===== src/rtl/mac_pkg.sv =====
// ---------------------------------------------------------------------------
// mac_pkg
// Shared types and constants for the MAC transmit path.
//   tx_fcs_state_t : sequencer states of mac_tx_fcs_ctrl
//   CRC32_POLY     : IEEE 802.3 CRC-32 generator polynomial (normal form)
//   CRC32_INIT     : CRC seed loaded at the start of each frame
//   FCS_BYTES      : number of FCS bytes appended to a frame
//   sat_inc16      : 16-bit increment that sticks at all-ones
// ---------------------------------------------------------------------------
package mac_pkg;

  typedef enum logic [2:0] {
    ST_IDLE = 3'd0,
    ST_DATA = 3'd1,
    ST_PAD  = 3'd2,
    ST_FCS  = 3'd3,
    ST_IFG  = 3'd4
  } tx_fcs_state_t;

  localparam logic [31:0] CRC32_POLY = 32'h04C11DB7;
  localparam logic [31:0] CRC32_INIT = 32'hFFFFFFFF;
  localparam int          FCS_BYTES  = 4;

  function automatic logic [15:0] sat_inc16(input logic [15:0] v);
    return (v == 16'hFFFF) ? v : v + 16'd1;
  endfunction

endpackage


===== src/rtl/mac_lfsr.sv =====
// ---------------------------------------------------------------------------
// mac_lfsr
// Purely combinational LFSR next-state function. Advances the register
// supplied on lfsr_initial_state_in by DATA_WIDTH bit steps while shifting in
// data_in, and returns the result on lfsr_state_out. The caller owns the
// state register.
//   LFSR_WIDTH / LFSR_POLY : register width and polynomial (normal form)
//   LFSR_CONFIG            : "GALOIS" or "FIBONACCI"
//   LFSR_FEED_FORWARD      : 1 keeps data out of the feedback path
//   REVERSE                : 1 = LSB-first data and bit-reflected register
//   DATA_WIDTH             : bits consumed per evaluation
// Ports:
//   data_in               in  DATA_WIDTH  input data word
//   lfsr_initial_state_in in  LFSR_WIDTH  current register value
//   lfsr_state_out        out LFSR_WIDTH  register value after DATA_WIDTH steps
// ---------------------------------------------------------------------------
module mac_lfsr #(
  parameter int                    LFSR_WIDTH        = 32,
  parameter logic [LFSR_WIDTH-1:0] LFSR_POLY         = 32'h04C11DB7,
  parameter string                 LFSR_CONFIG       = "GALOIS",
  parameter bit                    LFSR_FEED_FORWARD = 1'b0,
  parameter bit                    REVERSE           = 1'b1,
  parameter int                    DATA_WIDTH        = 8
) (
  input  logic [DATA_WIDTH-1:0] data_in,
  input  logic [LFSR_WIDTH-1:0] lfsr_initial_state_in,
  output logic [LFSR_WIDTH-1:0] lfsr_state_out
);

  localparam bit IS_GALOIS = (LFSR_CONFIG == "GALOIS");

  function automatic logic [LFSR_WIDTH-1:0] rev_w(input logic [LFSR_WIDTH-1:0] v);
    logic [LFSR_WIDTH-1:0] r;
    for (int k = 0; k < LFSR_WIDTH; k++) begin
      r[k] = v[LFSR_WIDTH-1-k];
    end
    return r;
  endfunction

  // The reflected form is evaluated as the normal (MSB-first, shift-left)
  // form on a bit-reversed register, so only one step equation is needed.
  logic [LFSR_WIDTH-1:0] work;
  logic                  tap;
  logic                  din;
  logic                  fb;

  always_comb begin
    work = REVERSE ? rev_w(lfsr_initial_state_in) : lfsr_initial_state_in;
    tap  = 1'b0;
    din  = 1'b0;
    fb   = 1'b0;
    for (int i = 0; i < DATA_WIDTH; i++) begin
      din = REVERSE ? data_in[i] : data_in[DATA_WIDTH-1-i];
      if (IS_GALOIS) begin
        tap  = work[LFSR_WIDTH-1];
        fb   = LFSR_FEED_FORWARD ? tap : (tap ^ din);
        work = {work[LFSR_WIDTH-2:0], 1'b0};
        if (fb) begin
          work = work ^ LFSR_POLY;
        end
      end else begin
        tap  = work[LFSR_WIDTH-1] ^ (^(work[LFSR_WIDTH-2:0] & LFSR_POLY[LFSR_WIDTH-1:1]));
        fb   = LFSR_FEED_FORWARD ? tap : (tap ^ din);
        work = {work[LFSR_WIDTH-2:0], fb};
      end
    end
    lfsr_state_out = REVERSE ? rev_w(work) : work;
  end

endmodule


===== src/rtl/mac_tx_fcs_ctrl.sv =====
// ---------------------------------------------------------------------------
// mac_tx_fcs_ctrl
// Transmit frame sequencer: passes frame bytes through a one-deep output
// register, zero-pads short frames up to MIN_FRAME_BYTES, appends the
// 4-byte CRC-32 FCS (LSB byte first) and holds off the source for
// IFG_CYCLES after each frame.
// Ports:
//   clk, rstn          clock, asynchronous active-low reset
//   s_tdata/s_tvalid/s_tlast/s_tready   byte stream from the frame buffer
//   m_tdata/m_tvalid/m_tlast/m_tready   byte stream to the PHY side
//   busy               state is not IDLE
//   frame_done         pulse on the handshake of the last FCS byte
//   fcs_out            FCS of the last completed frame
//   dbg_state          current sequencer state
//
// Handshake: a byte moves on any cycle where valid && ready at the rising
// edge. Once m_tvalid is raised, m_tdata/m_tlast stay put until m_tready;
// s_tready never depends on s_tvalid.
// ---------------------------------------------------------------------------
module mac_tx_fcs_ctrl
  import mac_pkg::*;
#(
  parameter int MIN_FRAME_BYTES = 60,
  parameter bit ENABLE_PAD      = 1'b1,
  parameter int IFG_CYCLES      = 12
) (
  input  logic          clk,
  input  logic          rstn,
  input  logic [7:0]    s_tdata,
  input  logic          s_tvalid,
  input  logic          s_tlast,
  output logic          s_tready,
  output logic [7:0]    m_tdata,
  output logic          m_tvalid,
  output logic          m_tlast,
  input  logic          m_tready,
  output logic          busy,
  output logic          frame_done,
  output logic [31:0]   fcs_out,
  output tx_fcs_state_t dbg_state
);

  localparam logic [15:0] MIN_CNT  = 16'(MIN_FRAME_BYTES);
  localparam logic [15:0] IFG_LAST = 16'(IFG_CYCLES - 1);
  localparam logic [2:0]  FCS_END  = 3'(FCS_BYTES);

  tx_fcs_state_t state_q;
  logic [31:0]   crc_q;
  logic [31:0]   fcs_out_q;
  logic [15:0]   cnt_q;
  logic [15:0]   ifg_cnt_q;
  logic [2:0]    fcs_idx_q;   // FCS bytes already loaded into the output register
  logic [7:0]    m_tdata_q;
  logic          m_tvalid_q;
  logic          m_tlast_q;
  logic          rdy_en_q;    // keeps s_tready low for the first cycle out of reset

  logic          out_adv;
  logic          in_hs;
  logic          out_hs;
  logic [31:0]   lfsr_seed;
  logic [7:0]    lfsr_byte;
  logic [31:0]   crc_next;
  logic [15:0]   cnt_inc;
  logic          need_pad;
  logic [31:0]   fcs_word;
  logic [7:0]    fcs_byte;

  // Output register can take a new byte this cycle.
  assign out_adv  = !m_tvalid_q || m_tready;
  assign s_tready = rdy_en_q && ((state_q == ST_IDLE) || (state_q == ST_DATA)) && out_adv;
  assign in_hs    = s_tvalid && s_tready;
  assign out_hs   = m_tvalid_q && m_tready;

  // The first byte of a frame is folded into the init value directly, so the
  // seed and the first update happen in one cycle.
  assign lfsr_seed = (state_q == ST_IDLE) ? CRC32_INIT : crc_q;
  assign lfsr_byte = (state_q == ST_PAD) ? 8'h00 : s_tdata;
  assign cnt_inc   = (state_q == ST_IDLE) ? 16'd1 : sat_inc16(cnt_q);
  assign need_pad  = ENABLE_PAD && (cnt_inc < MIN_CNT);

  mac_lfsr #(
    .LFSR_WIDTH        (32),
    .LFSR_POLY         (CRC32_POLY),
    .LFSR_CONFIG       ("GALOIS"),
    .LFSR_FEED_FORWARD (1'b0),
    .REVERSE           (1'b1),
    .DATA_WIDTH        (8)
  ) u_crc (
    .data_in               (lfsr_byte),
    .lfsr_initial_state_in (lfsr_seed),
    .lfsr_state_out        (crc_next)
  );

  assign fcs_word = ~crc_q;

  always_comb begin
    fcs_byte = 8'h00;
    case (fcs_idx_q[1:0])
      2'd0:    fcs_byte = fcs_word[7:0];
      2'd1:    fcs_byte = fcs_word[15:8];
      2'd2:    fcs_byte = fcs_word[23:16];
      default: fcs_byte = fcs_word[31:24];
    endcase
  end

  always_ff @(posedge clk or negedge rstn) begin
    if (!rstn) begin
      state_q    <= ST_IDLE;
      crc_q      <= CRC32_INIT;
      fcs_out_q  <= 32'h0;
      cnt_q      <= 16'h0;
      ifg_cnt_q  <= 16'h0;
      fcs_idx_q  <= 3'd0;
      m_tdata_q  <= 8'h00;
      m_tvalid_q <= 1'b0;
      m_tlast_q  <= 1'b0;
      rdy_en_q   <= 1'b0;
    end else begin
      rdy_en_q <= 1'b1;

      case (state_q)
        ST_IDLE, ST_DATA: begin
          if (in_hs) begin
            m_tdata_q  <= s_tdata;
            m_tvalid_q <= 1'b1;
            m_tlast_q  <= 1'b0;
            crc_q      <= crc_next;
            cnt_q      <= cnt_inc;
            if (s_tlast) begin
              state_q   <= need_pad ? ST_PAD : ST_FCS;
              fcs_idx_q <= 3'd0;
            end else begin
              state_q <= ST_DATA;
            end
          end else if (out_adv) begin
            m_tvalid_q <= 1'b0;
          end
        end

        ST_PAD: begin
          if (out_adv) begin
            m_tdata_q  <= 8'h00;
            m_tvalid_q <= 1'b1;
            m_tlast_q  <= 1'b0;
            crc_q      <= crc_next;
            cnt_q      <= cnt_inc;
            if (cnt_inc >= MIN_CNT) begin
              state_q   <= ST_FCS;
              fcs_idx_q <= 3'd0;
            end
          end
        end

        ST_FCS: begin
          // CRC is frozen here; the four FCS bytes are slices of ~crc_q.
          if (out_adv) begin
            if (fcs_idx_q != FCS_END) begin
              m_tdata_q  <= fcs_byte;
              m_tvalid_q <= 1'b1;
              m_tlast_q  <= (fcs_idx_q == FCS_END - 3'd1);
              fcs_idx_q  <= fcs_idx_q + 3'd1;
            end else begin
              // All FCS bytes loaded and out_adv with a valid byte means the
              // last byte is being accepted right now.
              m_tvalid_q <= 1'b0;
              m_tlast_q  <= 1'b0;
              fcs_out_q  <= fcs_word;
              ifg_cnt_q  <= 16'h0;
              state_q    <= ST_IFG;
            end
          end
        end

        ST_IFG: begin
          ifg_cnt_q <= ifg_cnt_q + 16'd1;
          if (ifg_cnt_q >= IFG_LAST) begin
            state_q <= ST_IDLE;
          end
        end

        default: begin
          state_q <= ST_IDLE;
        end
      endcase
    end
  end

  assign m_tdata    = m_tdata_q;
  assign m_tvalid   = m_tvalid_q;
  assign m_tlast    = m_tlast_q;
  assign busy       = (state_q != ST_IDLE);
  assign frame_done = out_hs && m_tlast_q;
  assign fcs_out    = fcs_out_q;
  assign dbg_state  = state_q;

endmodule


===== config.mk =====
export PLATFORM = ihp-sg13g2
export DESIGN_NAME = mac_tx_fcs_ctrl
export DESIGN_NICKNAME = d
export VERILOG_FILES = /design/src/rtl/mac_pkg.sv /design/src/rtl/mac_lfsr.sv /design/src/rtl/mac_tx_fcs_ctrl.sv
export SDC_FILE = /design/constraint.sdc
export NUM_CORES = 1
export LEC_CHECK = 0
export BUFFER_PORTS_ARGS = -buffer_cell sg13g2_buf_2
export CORE_UTILIZATION = 30
export CTS_BUF_LIST = sg13g2_buf_16
export CTS_CLUSTER_SIZE = 7
export DETAILED_ROUTE_END_ITERATION = 10
export PLACE_DENSITY = 0.57
export RECOVER_POWER = 25
export SYNTH_ARGS = -nofsm -noshare
export SYNTH_HDL_FRONTEND = slang
export SYNTH_SLANG_ARGS = --single-unit
export TNS_END_PERCENT = 30

===== constraint.sdc =====
create_clock -name clk -period 4.88 [get_ports clk]
set_input_delay 0.244 -clock clk [delete_from_list [all_inputs] [get_ports clk]]
set_output_delay 0.244 -clock clk [all_outputs]
set_load 0.05 [all_outputs]

===== ihp-sg13g2_excerpts/config.mk =====
# From ihp-sg13g2/config.mk (excerpt)
# A value set with ?= is a default, which the design's own settings replace.
export DONT_USE_CELLS += \
sg13g2_lgcp_1 \
sg13g2_sighold \
sg13g2_slgcp_1 \
sg13g2_dfrbp_2
export IO_PLACER_V ?= Metal2
export IO_PLACER_H ?= Metal3
export MIN_ROUTING_LAYER    ?= Metal2
export MAX_ROUTING_LAYER    ?= Metal5

===== ihp-sg13g2_excerpts/tech.lef =====
# From ihp-sg13g2/lef/sg13g2_tech.lef (excerpt)
LAYER Metal1
  TYPE ROUTING ;
  DIRECTION HORIZONTAL ;
  PITCH 0.42 ;
  WIDTH 0.16 ;
END Metal1
LAYER Metal2
  TYPE ROUTING ;
  DIRECTION VERTICAL ;
  PITCH 0.48 ;
  WIDTH 0.20 ;
END Metal2
LAYER Metal3
  TYPE ROUTING ;
  DIRECTION HORIZONTAL ;
  PITCH 0.42 ;
  WIDTH 0.20 ;
END Metal3
LAYER Metal4
  TYPE ROUTING ;
  DIRECTION VERTICAL ;
  PITCH 0.48 ;
  WIDTH 0.20 ;
END Metal4
LAYER Metal5
  TYPE ROUTING ;
  DIRECTION HORIZONTAL ;
  PITCH 0.42 ;
  WIDTH 0.20 ;
END Metal5
# From ihp-sg13g2/lef/sg13g2_stdcell.lef (excerpt)
SITE CoreSite
  CLASS CORE ;
  SIZE 0.48 BY 3.78 ;
END CoreSite

===== ihp-sg13g2_excerpts/setRC.tcl =====
# From ihp-sg13g2/setRC.tcl (excerpt)
# kohm/um and pF/um, for estimates until the routed wires are extracted.
set_layer_rc -layer Metal2 -resistance 2.53519E-03 -capacitance 1.69121E-04
set_layer_rc -layer Metal3 -resistance 1.54329E-03 -capacitance 1.82832E-04
set_layer_rc -layer Metal4 -resistance 6.31424E-04 -capacitance 1.66454E-04
set_layer_rc -layer Metal5 -resistance 6.84051E-04 -capacitance 8.57431E-05
set_wire_rc -signal -resistance 2.07259E-03 -capacitance 1.73072E-04
set_wire_rc -clock -resistance 2.48603E-03 -capacitance 1.44812E-04

===== ihp-sg13g2_excerpts/cells.lib =====
/* An excerpt, not the whole library; the values are those that the flow read. It holds, for a
   selection of cell families, the type with the most total area after synthesis of run 1. Some
   cells of the worst setup path after layout of run 1 are included. Some of that path's arcs have
   their delay table, with only the index points near the path's slews and loads. Where several
   tables fit an arc's edges, the slowest sets its delay; tables that set no delay on this path are
   left out. Further tables are examples, with their first few index points only. Other cells,
   attributes and tables are omitted. */
/* ihp-sg13g2/lib/sg13g2_stdcell_typ_1p20V_25C.lib */
library (sg13g2_stdcell_typ_1p20V_25C) {
  delay_model : table_lookup;
  capacitive_load_unit (1,pf);
  leakage_power_unit : "1pW";
  time_unit : "1ns";
  voltage_unit : "1V";
  nom_temperature : 25;
  nom_voltage : 1.2;
  operating_conditions (sg13g2_stdcell_typ_1p20V_25C) {
    process : 1;
    temperature : 25;
    voltage : 1.2;
  }
  power_lut_template (POWER_7x7ds1) {
    variable_1 : input_transition_time;
    variable_2 : total_output_net_capacitance;
  }
  lu_table_template (TIMING_DELAY_7x7ds1) {
    variable_1 : input_net_transition;
    variable_2 : total_output_net_capacitance;
  }
  power_lut_template (passive_POWER_7x1ds1) {
    variable_1 : input_transition_time;
  }
  cell (sg13g2_buf_1) {
    area : 7.2576;
    pin (X) {
      direction : "output";
      function : "A";
      timing () {
        related_pin : "A";
        timing_sense : positive_unate;
        timing_type : combinational;
        cell_rise (TIMING_DELAY_7x7ds1) {
          index_1 ("0.0186, 0.0966, 0.174, 0.3294");
          index_2 ("0.0234, 0.039");
          values ( \
            "0.115315, 0.158891", \
            "0.149228, 0.192875", \
            "0.170779, 0.214343", \
            "0.202704, 0.246186" \
          );
        }
      }
    }
    pin (A) {
      direction : "input";
      capacitance : 0.00226339;
    }
  }
  cell (sg13g2_dfrbpq_1) {
    area : 48.9888;
    cell_leakage_power : 510.516;
    pin (Q) {
      direction : "output";
      function : "IQ";
      timing () {
        related_pin : "CLK";
        timing_sense : non_unate;
        timing_type : rising_edge;
        cell_rise (TIMING_DELAY_7x7ds1) {
          index_1 ("0.0186, 0.0966, 0.174");
          index_2 ("0.001, 0.0234, 0.039, 0.0648");
          values ( \
            "0.156312, 0.221556, 0.264872, 0.336742", \
            "0.193883, 0.259702, 0.303134, 0.374646", \
            "0.219552, 0.28525, 0.328671, 0.400172" \
          );
        }
      }
    }
    pin (CLK) {
      direction : "input";
      capacitance : 0.00276968;
      internal_power () {
        rise_power (passive_POWER_7x1ds1) {
          index_1 ("0.0186, 0.0966");
          values ( \
            "0.0110468, 0.0106605" \
          );
        }
      }
    }
    pin (D) {
      direction : "input";
      capacitance : 0.00141962;
    }
    pin (RESET_B) {
      direction : "input";
      capacitance : 0.00508666;
    }
    ff (IQ,IQN) {
      clear : "RESET_B'";
      clocked_on : "CLK";
      next_state : "D";
    }
  }
  cell (sg13g2_nand2_1) {
    area : 7.2576;
    cell_leakage_power : 81.2456;
    pin (Y) {
      direction : "output";
      function : "!(A*B)";
    }
    pin (A) {
      direction : "input";
      capacitance : 0.00288593;
    }
    pin (B) {
      direction : "input";
      capacitance : 0.00297812;
    }
  }
  cell (sg13g2_o21ai_1) {
    area : 9.072;
    cell_leakage_power : 126.64;
    pin (Y) {
      direction : "output";
      function : "!((A1+A2)*B1)";
      timing () {
        related_pin : "A2";
        timing_sense : negative_unate;
        timing_type : combinational;
        cell_fall (TIMING_DELAY_7x7ds1) {
          index_1 ("0.0186, 0.0966, 0.174, 0.3294");
          index_2 ("0.001, 0.0234, 0.039");
          values ( \
            "0.0393224, 0.133673, 0.19786", \
            "0.0625656, 0.168741, 0.233757", \
            "0.0752713, 0.197652, 0.26575", \
            "0.0903018, 0.244209, 0.320506" \
          );
        }
      }
      internal_power () {
        related_pin : "B1";
        rise_power (POWER_7x7ds1) {
          index_1 ("0.0186, 0.0966, 0.174");
          index_2 ("0.001, 0.0234");
          values ( \
            "0.00172614, 0.00224959", \
            "0.00156982, 0.00200902", \
            "0.00172095, 0.00186158" \
          );
        }
      }
    }
    pin (A1) {
      direction : "input";
      capacitance : 0.00337155;
    }
    pin (A2) {
      direction : "input";
      capacitance : 0.0033406;
    }
    pin (B1) {
      direction : "input";
      capacitance : 0.00320963;
    }
  }
  cell (sg13g2_or2_1) {
    area : 9.072;
    pin (X) {
      direction : "output";
      function : "(A+B)";
      timing () {
        related_pin : "A";
        timing_sense : positive_unate;
        timing_type : combinational;
        cell_rise (TIMING_DELAY_7x7ds1) {
          index_1 ("0.0966, 0.174");
          index_2 ("0.0234, 0.039");
          values ( \
            "0.160028, 0.203514", \
            "0.184864, 0.228309" \
          );
        }
      }
    }
    pin (A) {
      direction : "input";
      capacitance : 0.00246875;
    }
    pin (B) {
      direction : "input";
      capacitance : 0.00229712;
    }
  }
  cell (sg13g2_xor2_1) {
    area : 14.5152;
    pin (X) {
      direction : "output";
      function : "(A^B)";
      timing () {
        related_pin : "A";
        timing_sense : positive_unate;
        timing_type : combinational;
        when : "!B";
        cell_rise (TIMING_DELAY_7x7ds1) {
          index_1 ("0.174, 0.3294");
          index_2 ("0.001, 0.0234");
          values ( \
            "0.133612, 0.266107", \
            "0.170334, 0.302101" \
          );
        }
      }
    }
    pin (A) {
      direction : "input";
      capacitance : 0.00574527;
    }
    pin (B) {
      direction : "input";
      capacitance : 0.00513561;
    }
  }
}

# [Use of the excerpt's cells after synthesis of run 1]
[synth_cell_usage] lib_cell="dfrbpq_1" count=113 area_um2=5535.7
[synth_cell_usage] lib_cell="o21ai_1" count=87 area_um2=789.3
[synth_cell_usage] lib_cell="nand2_1" count=98 area_um2=711.2
[synth_cell_usage] lib_cell="xor2_1" count=28 area_um2=406.4
[synth_cell_usage] lib_cell="buf_1" count=26 area_um2=188.7
[synth_cell_usage] lib_cell="or2_1" count=9 area_um2=81.6
[synth_cell_usage] lib_cell="other types (28)" count=297 area_um2=3497.3
[synth_cell_usage] lib_cell="total" count=658 area_um2=11210.3

# [Cell delays on the worst setup path of the routed design of run 1]
# Extracted parasitics: loads include the wires, and delays are computed at the effective capacitance, not at the whole load.
[layout_path_start] path_kind="register -> register" launch_clock_arrival_ns=0.2787
[layout_path_arcs] lib_cell="dfrbpq_1" pins="CLK -> Q" edge_in_out="rise -> rise" wire_delay_in_ns=0.0000 in_slew_ns=0.0186 fanout=8 load_pF=0.0356 cell_delay_ns=0.2553 out_arrival_ns=0.5340
[layout_path_arcs] lib_cell="or2_1" pins="A -> X" edge_in_out="rise -> rise" wire_delay_in_ns=0.0003 in_slew_ns=0.1496 fanout=6 load_pF=0.0308 cell_delay_ns=0.1974 out_arrival_ns=0.7317
[layout_path_arcs] lib_cell="buf_1" pins="A -> X" edge_in_out="rise -> rise" wire_delay_in_ns=0.0003 in_slew_ns=0.1309 fanout=8 load_pF=0.0365 cell_delay_ns=0.1951 out_arrival_ns=0.9271
[layout_path_arcs] lib_cell="o21ai_1" pins="A2 -> Y" edge_in_out="rise -> fall" wire_delay_in_ns=0.0003 in_slew_ns=0.1545 fanout=1 load_pF=0.0037 cell_delay_ns=0.0862 out_arrival_ns=1.0136
[layout_path_arcs] lib_cell="a221oi_1" pins="A2 -> Y" edge_in_out="fall -> rise" wire_delay_in_ns=0.0000 in_slew_ns=0.0570 fanout=7 load_pF=0.0478 cell_delay_ns=0.5476 out_arrival_ns=1.5612
[layout_path_arcs] lib_cell="xnor2_1" pins="B -> Y" edge_in_out="rise -> rise" wire_delay_in_ns=0.0012 in_slew_ns=0.6403 fanout=3 load_pF=0.0212 cell_delay_ns=0.3774 out_arrival_ns=1.9398
[layout_path_arcs] lib_cell="xor2_1" pins="B -> X" edge_in_out="rise -> rise" wire_delay_in_ns=0.0002 in_slew_ns=0.3194 fanout=3 load_pF=0.0212 cell_delay_ns=0.2752 out_arrival_ns=2.2152
[layout_path_arcs] lib_cell="xor2_1" pins="A -> X" edge_in_out="rise -> rise" wire_delay_in_ns=0.0001 in_slew_ns=0.2244 fanout=1 load_pF=0.0045 cell_delay_ns=0.1661 out_arrival_ns=2.3815
[layout_path_arcs] lib_cell="o21ai_1" pins="A2 -> Y" edge_in_out="rise -> fall" wire_delay_in_ns=0.0000 in_slew_ns=0.0819 fanout=1 load_pF=0.0044 cell_delay_ns=0.0738 out_arrival_ns=2.4553
[layout_path_end] arrival_ns=2.4553 t_required_ns=5.0403 setup_slack_ns=2.5850

==> results of run 1 <==
==> logic make-up (layout without fill, tap and decap cells) <==
| kind of cell | count (synthesis) | in the layout | share of synthesized area, % |
|---|---|---|---|
| flops | 113 | 113 | 49.4 |
| mux | 44 | 44 | 8.55 |
| buf+inv | 71 | 204 | 4.61 |
| xor+xnor | 62 | 62 | 8.03 |
| simple gates | 215 | 215 | 16.2 |
| other cells | 1 | 1 | 0.0647 |
| compound gates | 152 | 152 | 13.1 |
==> sequential cells by signal, indices dropped and copies added, names as in the netlist, 3 cells and up <==
| signal | flops |
|---|---|
| fcs_idx_q | 3 |
| cnt_q | 16 |
| crc_q | 32 |
| ifg_cnt_q | 16 |
| dbg_state | 3 |
| m_tdata | 8 |
| fcs_out | 32 |
==> path summary, 6_finish.rpt <==
kind / startpoint / to / cells after the start / slack [ps]
max: dbg_state[2]$_DFFE_PN0P_ / crc_q[13]$_DFFE_PN1P_ / 8 / 2590
min: s_tdata[1] / m_tdata[1]$_DFFE_PN0P_ / 3 / 210
max reg2reg: dbg_state[2]$_DFFE_PN0P_ / crc_q[13]$_DFFE_PN1P_ / 8 / 2590
min reg2reg: m_tdata[3]$_DFFE_PN0P_ / m_tdata[3]$_DFFE_PN0P_ / 2 / 280
max in group asynchronous: rstn / cnt_q[5]$_DFFE_PN0P_ / 6 / 3450
min in group asynchronous: rstn / fcs_out[17]$_DFFE_PN0P_ / 1 / 240
==> area by class of cell <==
| class | count | share of cell area, % |
|---|---|---|
| clock inverter | 15 | 0.582 |
| timing repair buffer | 113 | 6.36 |
| clock buffer | 49 | 15.8 |
| tie | 1 | 0.0517 |
| inverter | 27 | 1.06 |
| multi-input combinational | 473 | 36.7 |
| sequential | 113 | 39.4 |
==> Yosys cell counts, types with 4 or more instances <==
cell type / instances
and3_1: 4
inv_1: 26
nor2_1: 27
nor4_1: 6
dfrbpq_1: 113
buf_1: 26
nand4_1: 6
a22oi_1: 22
xor2_1: 28
a21o_1: 10
or2_1: 9
mux2_1: 36
o21ai_1: 87
nand2_1: 98
and2_1: 11
nand3_1: 23
nor3_1: 4
xnor2_1: 34
a21oi_1: 30
nand2b_1: 11
buf_2: 15
or4_1: 4
mux4_1: 8
==> through the flow <==
step           instance area [sq um]  setup WS, ps
2_1_floorplan                  11200          3150
3_3_place_gp                   11800          2680
3_5_place_dp                   11800          2610
4_1_cts                        14100          2610
5_1_grt                        14000          2450
6_report                       14000          2590
==> worst max-delay path, stage by stage, from the launching register on <==
cell	delay (ps)
dfrbpq_1	260
or2_1	200
buf_1	200
o21ai_1	90
a221oi_1	550
xnor2_1	380
xor2_1	280
xor2_1	170
o21ai_1	70
==> where the power goes <==
part | internal, mW | total, mW | switching, mW
Combinational | 0.805 | 2.04 | 1.23
Sequential | 1.80 | 2.03 | 0.227
Clock | 1.46 | 1.93 | 0.471
Total | 4.07 | 6.00 | 1.93
==> routing by layer <==
layer | global-route usage (%) | part of all wire (%) | up-vias | wire (um)
Metal4 | 0 | 2.0 | 0 | 459
Metal3 | 10.6 | 48 | 71 | 11300
Metal2 | 13.9 | 50 | 2316 | 11700
Metal5 | 0 | 0 | - | 0
Metal1 | - | - | 2610 | -
==> impl_metrics.tcl, run 1 <==
set metrics [dict create \
    ys_ff_latch 113 \
    yosys.area.top_type_share_pct 49.4 \
    start_util_pct 30.7 \
    worstSetupStartpointType "flip-flop" \
    violations "fanout limit" \
    grt_pass1_vias 5247 \
    final-seq-area_sq_um 5540 \
    numCtsBuffers 49 \
    setup_violations 0 \
    fin_hold_ws_ps 215 \
    die_area_sq_um 52100 \
    post-route-period-util_pct 47.0 \
    min_period_ps 2290 \
    via_count 4997 \
    multi_input_area_sq_um 5150 \
    worst-slew-pin-transition_ps 640 \
    avgRoutedWirePerCell_um 29.7 \
    io_buffers 60 \
    drive_gt1_share_pct 11.8 \
    dp.cells 727 \
    clock_latency_ps 290 \
    cap_violations 0 \
    ys.flop_type "dfrbpq_1" \
    ctsResizeCount 0 \
    clockBufferDepth 3 \
    slew-limit-headroom_pct 74.5 \
    synth_top_cell_by_area "dfrbpq_1" \
    antenna_cells 0 \
    peakVddDrop_mv 8.14 \
    yosysUniqueCellTypes 34 \
    worstPathRequired_ps 5040 \
    maxSlewViolCount 0 \
    nets 791 \
    syn_avg_cell_area_sq_um 17.0 \
    fp.dieH_um 228 \
    synthesis.nets 671 \
    mappedNetlistArea_sq_um 11200 \
    arrival_ps 2460 \
    track_usage_pct 6.04 \
    routabilityCongestion 0.460 \
    layout_common_cells "dfrbpq_1, nand2_1, o21ai_1" \
    status "finished with violations" \
    fin_util_pct 38.5 \
    cts_setup_buffers 0 \
    synthCells 658 \
    num_tap_cells 0 \
    fin_skew_ps 10.9 \
    firstDrtPassIters 4 \
    power_density_nw_per_um2 427 \
    layout_commonest_cell "dfrbpq_1" \
    drt-vias-per-instance 6.32 \
    endpoint_kind "flip-flop" \
    fillers 2262 \
    clock-root-buffer "buf_16" \
    finalHoldViolCount 0 \
    synth_area_leaders "dfrbpq_1, o21ai_1, nand2_1" \
    fmax_mhz 436 \
    ctsHoldBuffers 0 \
    place.detailed.hpwl_um 17700 \
    worst-setup-path-type "flip-flop to flip-flop" \
    antenna_found_initial 0 \
    rsz0062_at_grt "no" \
    p_leak_nw 1510 \
    initialDrtViolationCount 249 \
    area_growth_pct 25.2 \
    grt_max_degree 17 \
    yosys_warnings 1 \
    die_x_um 228 \
    grt-ovfl-total 0 \
    drcViolationCount 0 \
    cts_htree_levels 5 \
    final_cells 791 \
    placementRows 50 \
    tns_ps 0 \
    total_power_mw 6.00 \
    cts.clk_slew.worst_paths_ps 20 \
    min_path_type "primary input to flip-flop" \
    drv_fanout 1 \
    cts_tree "built" \
    clkSinkCount 113 \
    grt_pass1_wl_um 35900 \
    wl_um 23500 \
    io_pins 61 \
    seq_area_frac_synth_pct 49.4 \
    postRouteAntennaNets 0 \
    path_max_fanout 8 \
    coreArea_sq_um 36500 \
]
Note: power is estimated with default switching activity, not from simulation.
==> run 2, diff against run 1 <==
--- a/config.mk
+++ b/config.mk
@@ -5,6 +5,7 @@
 export SDC_FILE = /design/constraint.sdc
 export NUM_CORES = 1
 export LEC_CHECK = 0
+export ABC_AREA = 1
 export BUFFER_PORTS_ARGS = -buffer_cell sg13g2_buf_2
 export CORE_UTILIZATION = 30
 export CTS_BUF_LIST = sg13g2_buf_16
==> constraint.sdc (replaced) <==
create_clock -name clk -period 2.31 [get_ports clk]
set_input_delay 0.1155 -clock clk [delete_from_list [all_inputs] [get_ports clk]]
set_output_delay 0.1155 -clock clk [all_outputs]
set_load 0.05 [all_outputs]
==> run 2 against run 1 <==
The run still ends with fanout limit unresolved. Global-route usage increased by 0.051 points. Final area is 0.65% higher. Clock skew rose by 3.6 ps. Cell count up 9.6%. Worst setup slack got worse by 2400 ps. Sequential share of layout area down 0.25 points. Clock power up 110%. Flip-flop and latch count unchanged. Via count decreased by 0.10%. Critical path depth is 10 higher. Synthesized cell count up 6.4%. Non-clock buffer count increased by 21. Highest routed layer unchanged.
==> impl_metrics.tcl, run 2 <==
set metrics [dict create \
    p_leak_nw 1480 \
    worstSetupStartpointType "flip-flop" \
    metal3_usage_pct 10.5 \
    clockBufferDepth 3 \
    track_usage_pct 6.09 \
    synthCells 700 \
    fmax_mhz 476 \
    layout_common_cells "nand2_1, dfrbpq_1, inv_1" \
    worstPathRequired_ps 2480 \
    initialDrtViolationCount 194 \
    drt-vias-per-instance 5.76 \
    peakVddDrop_mv 13.5 \
    grt_max_degree 17 \
    placementRows 50 \
    ff2ff_path_depth 18 \
    layout_commonest_cell "nand2_1" \
    fin_hold_ws_ps 136 \
    ctsResizeCount 0 \
    grt-ovfl-total 0 \
    post-route-period-util_pct 91.0 \
    min_path_type "primary input to flip-flop" \
    ys_ff_latch 113 \
    worst_slack_ps 207 \
    multi_input_area_sq_um 4800 \
    r2r_start "cnt_q[1]$_DFFE_PN0P_" \
    clkPwrFrac_pct 34.2 \
    tns_ps 0 \
    clkSinkCount 113 \
    cts_htree_levels 5 \
    antenna_cells 0 \
    synthesis.nets 713 \
    drcViolationCount 0 \
    synth.most_common_cell "nand2_1" \
    slew-limit-headroom_pct 82.6 \
    p_switching_mw 3.78 \
    finalHoldViolCount 0 \
    switching_share_pct 31.8 \
    min_period_ps 2100 \
    pwr-share-comb_pct 35.4 \
    yosys_warnings 1 \
    ff2ff_setup_slack_ps 210 \
    final-seq-area_sq_um 5540 \
    cts_setup_buffers 0 \
    antenna_found_initial 0 \
    violations "fanout limit" \
    cts_tree "built" \
    die_x_um 227 \
    power_density_nw_per_um2 841 \
    grt_pass1_wl_um 35400 \
    fillers 2236 \
    metal4_usage_pct 0 \
    drive_gt1_share_pct 15.2 \
    arrival_ps 2270 \
    crit_path_end "fcs_idx_q[2]$_DFFE_PN0P_" \
    worstSetupStartpoint "cnt_q[1]$_DFFE_PN0P_" \
    start_util_pct 30.5 \
    wl_um 23000 \
    yosys.area.top_type_share_pct 50.3 \
    num_tap_cells 0 \
    fin_skew_ps 14.5 \
    mappedNetlistArea_sq_um 11000 \
    synth_area_leaders "dfrbpq_1, nand2_1, xnor2_1" \
    io_buffers 60 \
    synth_top_cell_by_area "dfrbpq_1" \
    synth_common_cells "nand2_1, dfrbpq_1, nor2_1, inv_1, o21ai_1" \
    path_max_fanout 8 \
    seq_power_share_pct 30.4 \
    seq_area_frac_synth_pct 50.3 \
    place.detailed.hpwl_um 17400 \
    cap_violations 0 \
    die_area_sq_um 51300 \
    maxSlewViolCount 0 \
    worst-setup-path-type "flip-flop to flip-flop" \
    ctsHoldBuffers 0 \
    via_count 4992 \
    syn_avg_cell_area_sq_um 15.7 \
    fp.dieH_um 227 \
    dp_slack_ps 87.7 \
    use_metal2_pct 14.2 \
    nets 867 \
    numCtsBuffers 49 \
    area_growth_pct 28.4 \
    io_pins 61 \
    rr_endpoint "fcs_idx_q[2]$_DFFE_PN0P_" \
    clock-root-buffer "buf_16" \
    cts.clk_slew.worst_paths_ps 20 \
    firstDrtPassIters 4 \
    grt_most_used_layer "Metal2" \
    coreArea_sq_um 36100 \
    setup_violations 0 \
    fin_util_pct 39.1 \
    worst-slew-pin-transition_ps 435 \
    routabilityCongestion 0.498 \
    yosysUniqueCellTypes 29 \
    postRouteAntennaNets 0 \
    drv_fanout 1 \
    ys.flop_type "dfrbpq_1" \
    avgRoutedWirePerCell_um 26.5 \
    grt_pass1_vias 5239 \
    endpoint_kind "flip-flop" \
    total_power_mw 11.9 \
    clock_latency_ps 290 \
    status "finished with violations" \
    p_int_mw 8.11 \
]
[run 2: cell types whose count changed in the layout (fill, tap and decap cells not counted), moves of 16 or more]
cell     before  now
xnor2_1      34   54
inv_1        41   84
nand2_1      98  114
nor2_1       27   76
a21oi_1      30   54
buf_2        40   61
o21ai_1      87   61
[run 2: worst max-delay path, cell delays in order (launching register included)]
cell and delay, ps:
dfrbpq_1 190, nand2_2 100, nor3_2 160, nand4_1 220, nor3_2 180, nand4_1 130, buf_4 110, nor3_2 70
nand3_1 90, buf_1 160, o21ai_1 80, nand2_2 70, nor2_2 60, nor2_2 50, nand3_1 50, buf_4 110
nand2_2 60, nand2_1 40, nand2_1 40
[run 2: worst min path at each step]
stage,to,startpoint,depth (start not counted)
2_1_floorplan,cnt_q[0]$_DFFE_PN0P_,rstn,0
3_3_place_gp,fcs_out[16]$_DFFE_PN0P_,fcs_out[16]$_DFFE_PN0P_,2
3_5_place_dp,cnt_q[7]$_DFFE_PN0P_,cnt_q[7]$_DFFE_PN0P_,2
4_1_cts,m_tvalid$_DFFE_PN0P_,m_tready,4
5_1_grt,m_tvalid$_DFFE_PN0P_,m_tready,4
6_report,m_tvalid$_DFFE_PN0P_,m_tready,4
[run 2: power by group through the flow]
stage	sequential, mW	clock (mW)	combinational (mW)
2_1_floorplan	3.65	0	3.06
3_5_place_dp	3.63	0	4.16
5_1_grt	3.66	4.21	4.61
4_1_cts	3.61	4.10	4.18
3_3_place_gp	3.63	0	4.16
6_report	3.61	4.07	4.21
[run 2: area by class of cell]
cell class                 count  area share (%)
sequential                   113            39.2
tie                            1          0.0514
clock buffer                  49            15.7
clock inverter                15           0.578
multi-input combinational    486            34.0
inverter                      69            2.66
timing repair buffer         134            7.82
[run 2: per-layer routing]
layer   routed length [um]  share of wire [%]
Metal2               11300                 49
Metal3               10900                 48
Metal4                 766                3.3
Metal5                   0                  0
[run 2: logic make-up after synthesis]
group                     count (synthesis)  synth area share [%]
AOI/OAI and AO/OA                       133                  11.3
other                                     1                0.0660
xor gates and xnor gates                 79                  10.4
and+or+nand+nor                         253                  18.5
DFF                                     113                  50.3
buffers and inverters                   100                  5.99
muxes                                    21                  3.46
[run 2: through the flow]
| step | cell area, sq um | std cells |
|---|---|---|
| 3_5_place_dp | 11800 | 797 |
| 4_1_cts | 14100 | 861 |
| 6_report | 14100 | 867 |
| 2_1_floorplan | 11000 | 700 |
| 3_3_place_gp | 11800 | 797 |
| 5_1_grt | 14100 | 867 |
==> run 3, diff against run 2 <==
--- a/config.mk
+++ b/config.mk
@@ -8,7 +8,7 @@
 export ABC_AREA = 1
 export BUFFER_PORTS_ARGS = -buffer_cell sg13g2_buf_2
 export CORE_UTILIZATION = 30
-export CTS_BUF_LIST = sg13g2_buf_16
+export CTS_BUF_LIST = sg13g2_buf_2 sg13g2_buf_4 sg13g2_buf_8
 export CTS_CLUSTER_SIZE = 7
 export DETAILED_ROUTE_END_ITERATION = 10
 export PLACE_DENSITY = 0.57
==> run 3 against run 2 <==
The run still ends with fanout limit unresolved. Register-to-register slack better by 20 ps. Clock power down 44%. Utilization down 3.0 points. Flip-flop and latch count unchanged. Largest cell class unchanged. Highest routed layer is now Metal5.
==> impl_metrics.tcl, run 3 (synthesis results as in run 2) <==
set metrics [dict create \
    status "finished with violations" \
    violations "fanout limit" \
    layout_commonest_cell "nand2_1" \
    coreArea_sq_um 36100 \
    peakVddDrop_mv 29.5 \
    p_leak_nw 1510 \
    grt_pass1_vias 5236 \
    clkSinkCount 113 \
    path_delay_family "simple AND/OR/NAND/NOR gates" \
    worst-slew-pin-transition_ps 455 \
    postRouteAntennaNets 0 \
    slew-limit-headroom_pct 81.9 \
    drv_fanout 1 \
    cts_htree_levels 5 \
    ctsResizeCount 0 \
    start_util_pct 30.5 \
    worstSetupStartpointType "flip-flop" \
    place.detailed.hpwl_um 17400 \
    cp_slowest_cell "nand4_1" \
    numCtsBuffers 49 \
    critPathMaxStageDelay_ps 220 \
    arrival_ps 2270 \
    fp.dieH_um 227 \
    stdcell_area_sq_um 13000 \
    finalHoldViolCount 0 \
    postPlaceCellArea_sq_um 11800 \
    ctsHoldBuffers 0 \
    worst-path-buf-inv 3 \
    die_area_sq_um 51300 \
    setup_violations 0 \
    path_max_fanout 8 \
    cts_setup_buffers 0 \
    drt-metal2-wl_um 11400 \
    area_growth_pct 18.5 \
    drcViolationCount 0 \
    nets 864 \
    cts.clk_slew.worst_paths_ps 20 \
    post-route-period-util_pct 90.4 \
    metal3_length_um 10800 \
    antenna_cells 0 \
    fin_skew_ps 8.21 \
    clockBufferDepth 3 \
    dr_wl_metal4_um 278 \
    placementRows 50 \
    grt_max_degree 17 \
    maxSlewViolCount 0 \
    min_path_type "primary input to flip-flop" \
    power_density_nw_per_um2 775 \
    grt-ovfl-total 0 \
    via_count 4949 \
    fin_util_pct 36.1 \
    grt_pass1_wl_um 34800 \
    worstPathRequired_ps 2490 \
    fmax_mhz 479 \
    die_x_um 227 \
    tns_ps 0 \
    io_pins 61 \
    cts_tree "built" \
    avgRoutedWirePerCell_um 26.0 \
    cap_violations 0 \
    clock-root-buffer "buf_8" \
    layout_common_cells "nand2_1, dfrbpq_1, inv_1" \
    drive_gt1_share_pct 15.3 \
    worst-setup-path-type "flip-flop to flip-flop" \
    drt-vias-per-instance 5.73 \
    io_buffers 60 \
    initialDrtViolationCount 165 \
    min_period_ps 2090 \
    num_tap_cells 0 \
    antenna_found_initial 0 \
    track_usage_pct 5.96 \
    wl_um 22500 \
    routabilityCongestion 0.498 \
    clock_latency_ps 300 \
    firstDrtPassIters 4 \
    path_cells "nand2_2, nor3_2, nand4_1, nor3_2, nand4_1, buf_4, nor3_2, nand3_1, buf_1, o21ai_1, nand2_2, nor2_2, nor2_2, nand3_1, buf_4, nand2_2, nand2_1, nand2_1" \
    endpoint_kind "flip-flop" \
]
==> run 3: worst paths after layout <==
check / startpoint / end / slack (ps) / cells after the start
hold / removal: m_tready / m_tvalid$_DFFE_PN0P_ / 120 / 4
hold reg to reg: fcs_out[21]$_DFFE_PN0P_ / fcs_out[21]$_DFFE_PN0P_ / 290 / 2
min in group asynchronous: rstn / crc_q[5]$_DFFE_PN1P_ / 290 / 2
setup / recovery: cnt_q[1]$_DFFE_PN0P_ / fcs_idx_q[1]$_DFFE_PN0P_ / 220 / 18
max in group asynchronous: rstn / ifg_cnt_q[0]$_DFFE_PN0P_ / 1370 / 4
setup reg to reg: cnt_q[1]$_DFFE_PN0P_ / fcs_idx_q[1]$_DFFE_PN0P_ / 220 / 18
==> run 3: power breakdown <==
part | internal (mW) | switching [mW] | total, mW
logic | 1.70 | 2.51 | 4.22
clock network | 1.57 | 0.718 | 2.29
registers | 3.32 | 0.288 | 3.61
==> run 3: through the flow <==
step,std cells,total power [mW],hold slack (ps),setup slack [ps]
after floorplan,700,6.71,213,230
after global placement,797,7.79,280,200
after detailed placement,797,7.78,281,87.7
after CTS,861,10.1,102,47.4
after global routing,864,10.7,110,-5.56
final,864,10.1,123,222
==> run 3: worst register-to-register path, stage delays in order, from the launching register on <==
cell and delay, ps:
dfrbpq_1 200, nand2_2 100, nor3_2 160, nand4_1 220
nor3_2 160, nand4_1 140, buf_4 120, nor3_2 70
nand3_1 90, buf_1 160, o21ai_1 80, nand2_2 70
nor2_2 60, nor2_2 50, nand3_1 60, buf_4 120
nand2_2 60, nand2_1 50, nand2_1 40
==> run 3: metal layers <==
metal   vias up  track usage (%)  share of wire [%]
Metal5        -                0              0.098
Metal2     2234             13.7                 51
Metal3       49             10.4                 48
Metal4        2                0                1.2
Metal1     2664                -                  -
==> run 3: final cells by class <==
| type | count | area (sq um) |
|---|---|---|
| Fill cell | 2344 | 23100 |
| Timing Repair Buffer | 131 | 1080 |
| Inverter | 69 | 376 |
| Tie cell | 1 | 7.26 |
| Clock inverter | 15 | 81.6 |
| Clock buffer | 49 | 1160 |
| Multi-Input combinational cell | 486 | 4800 |
| Sequential cell | 113 | 5540 |
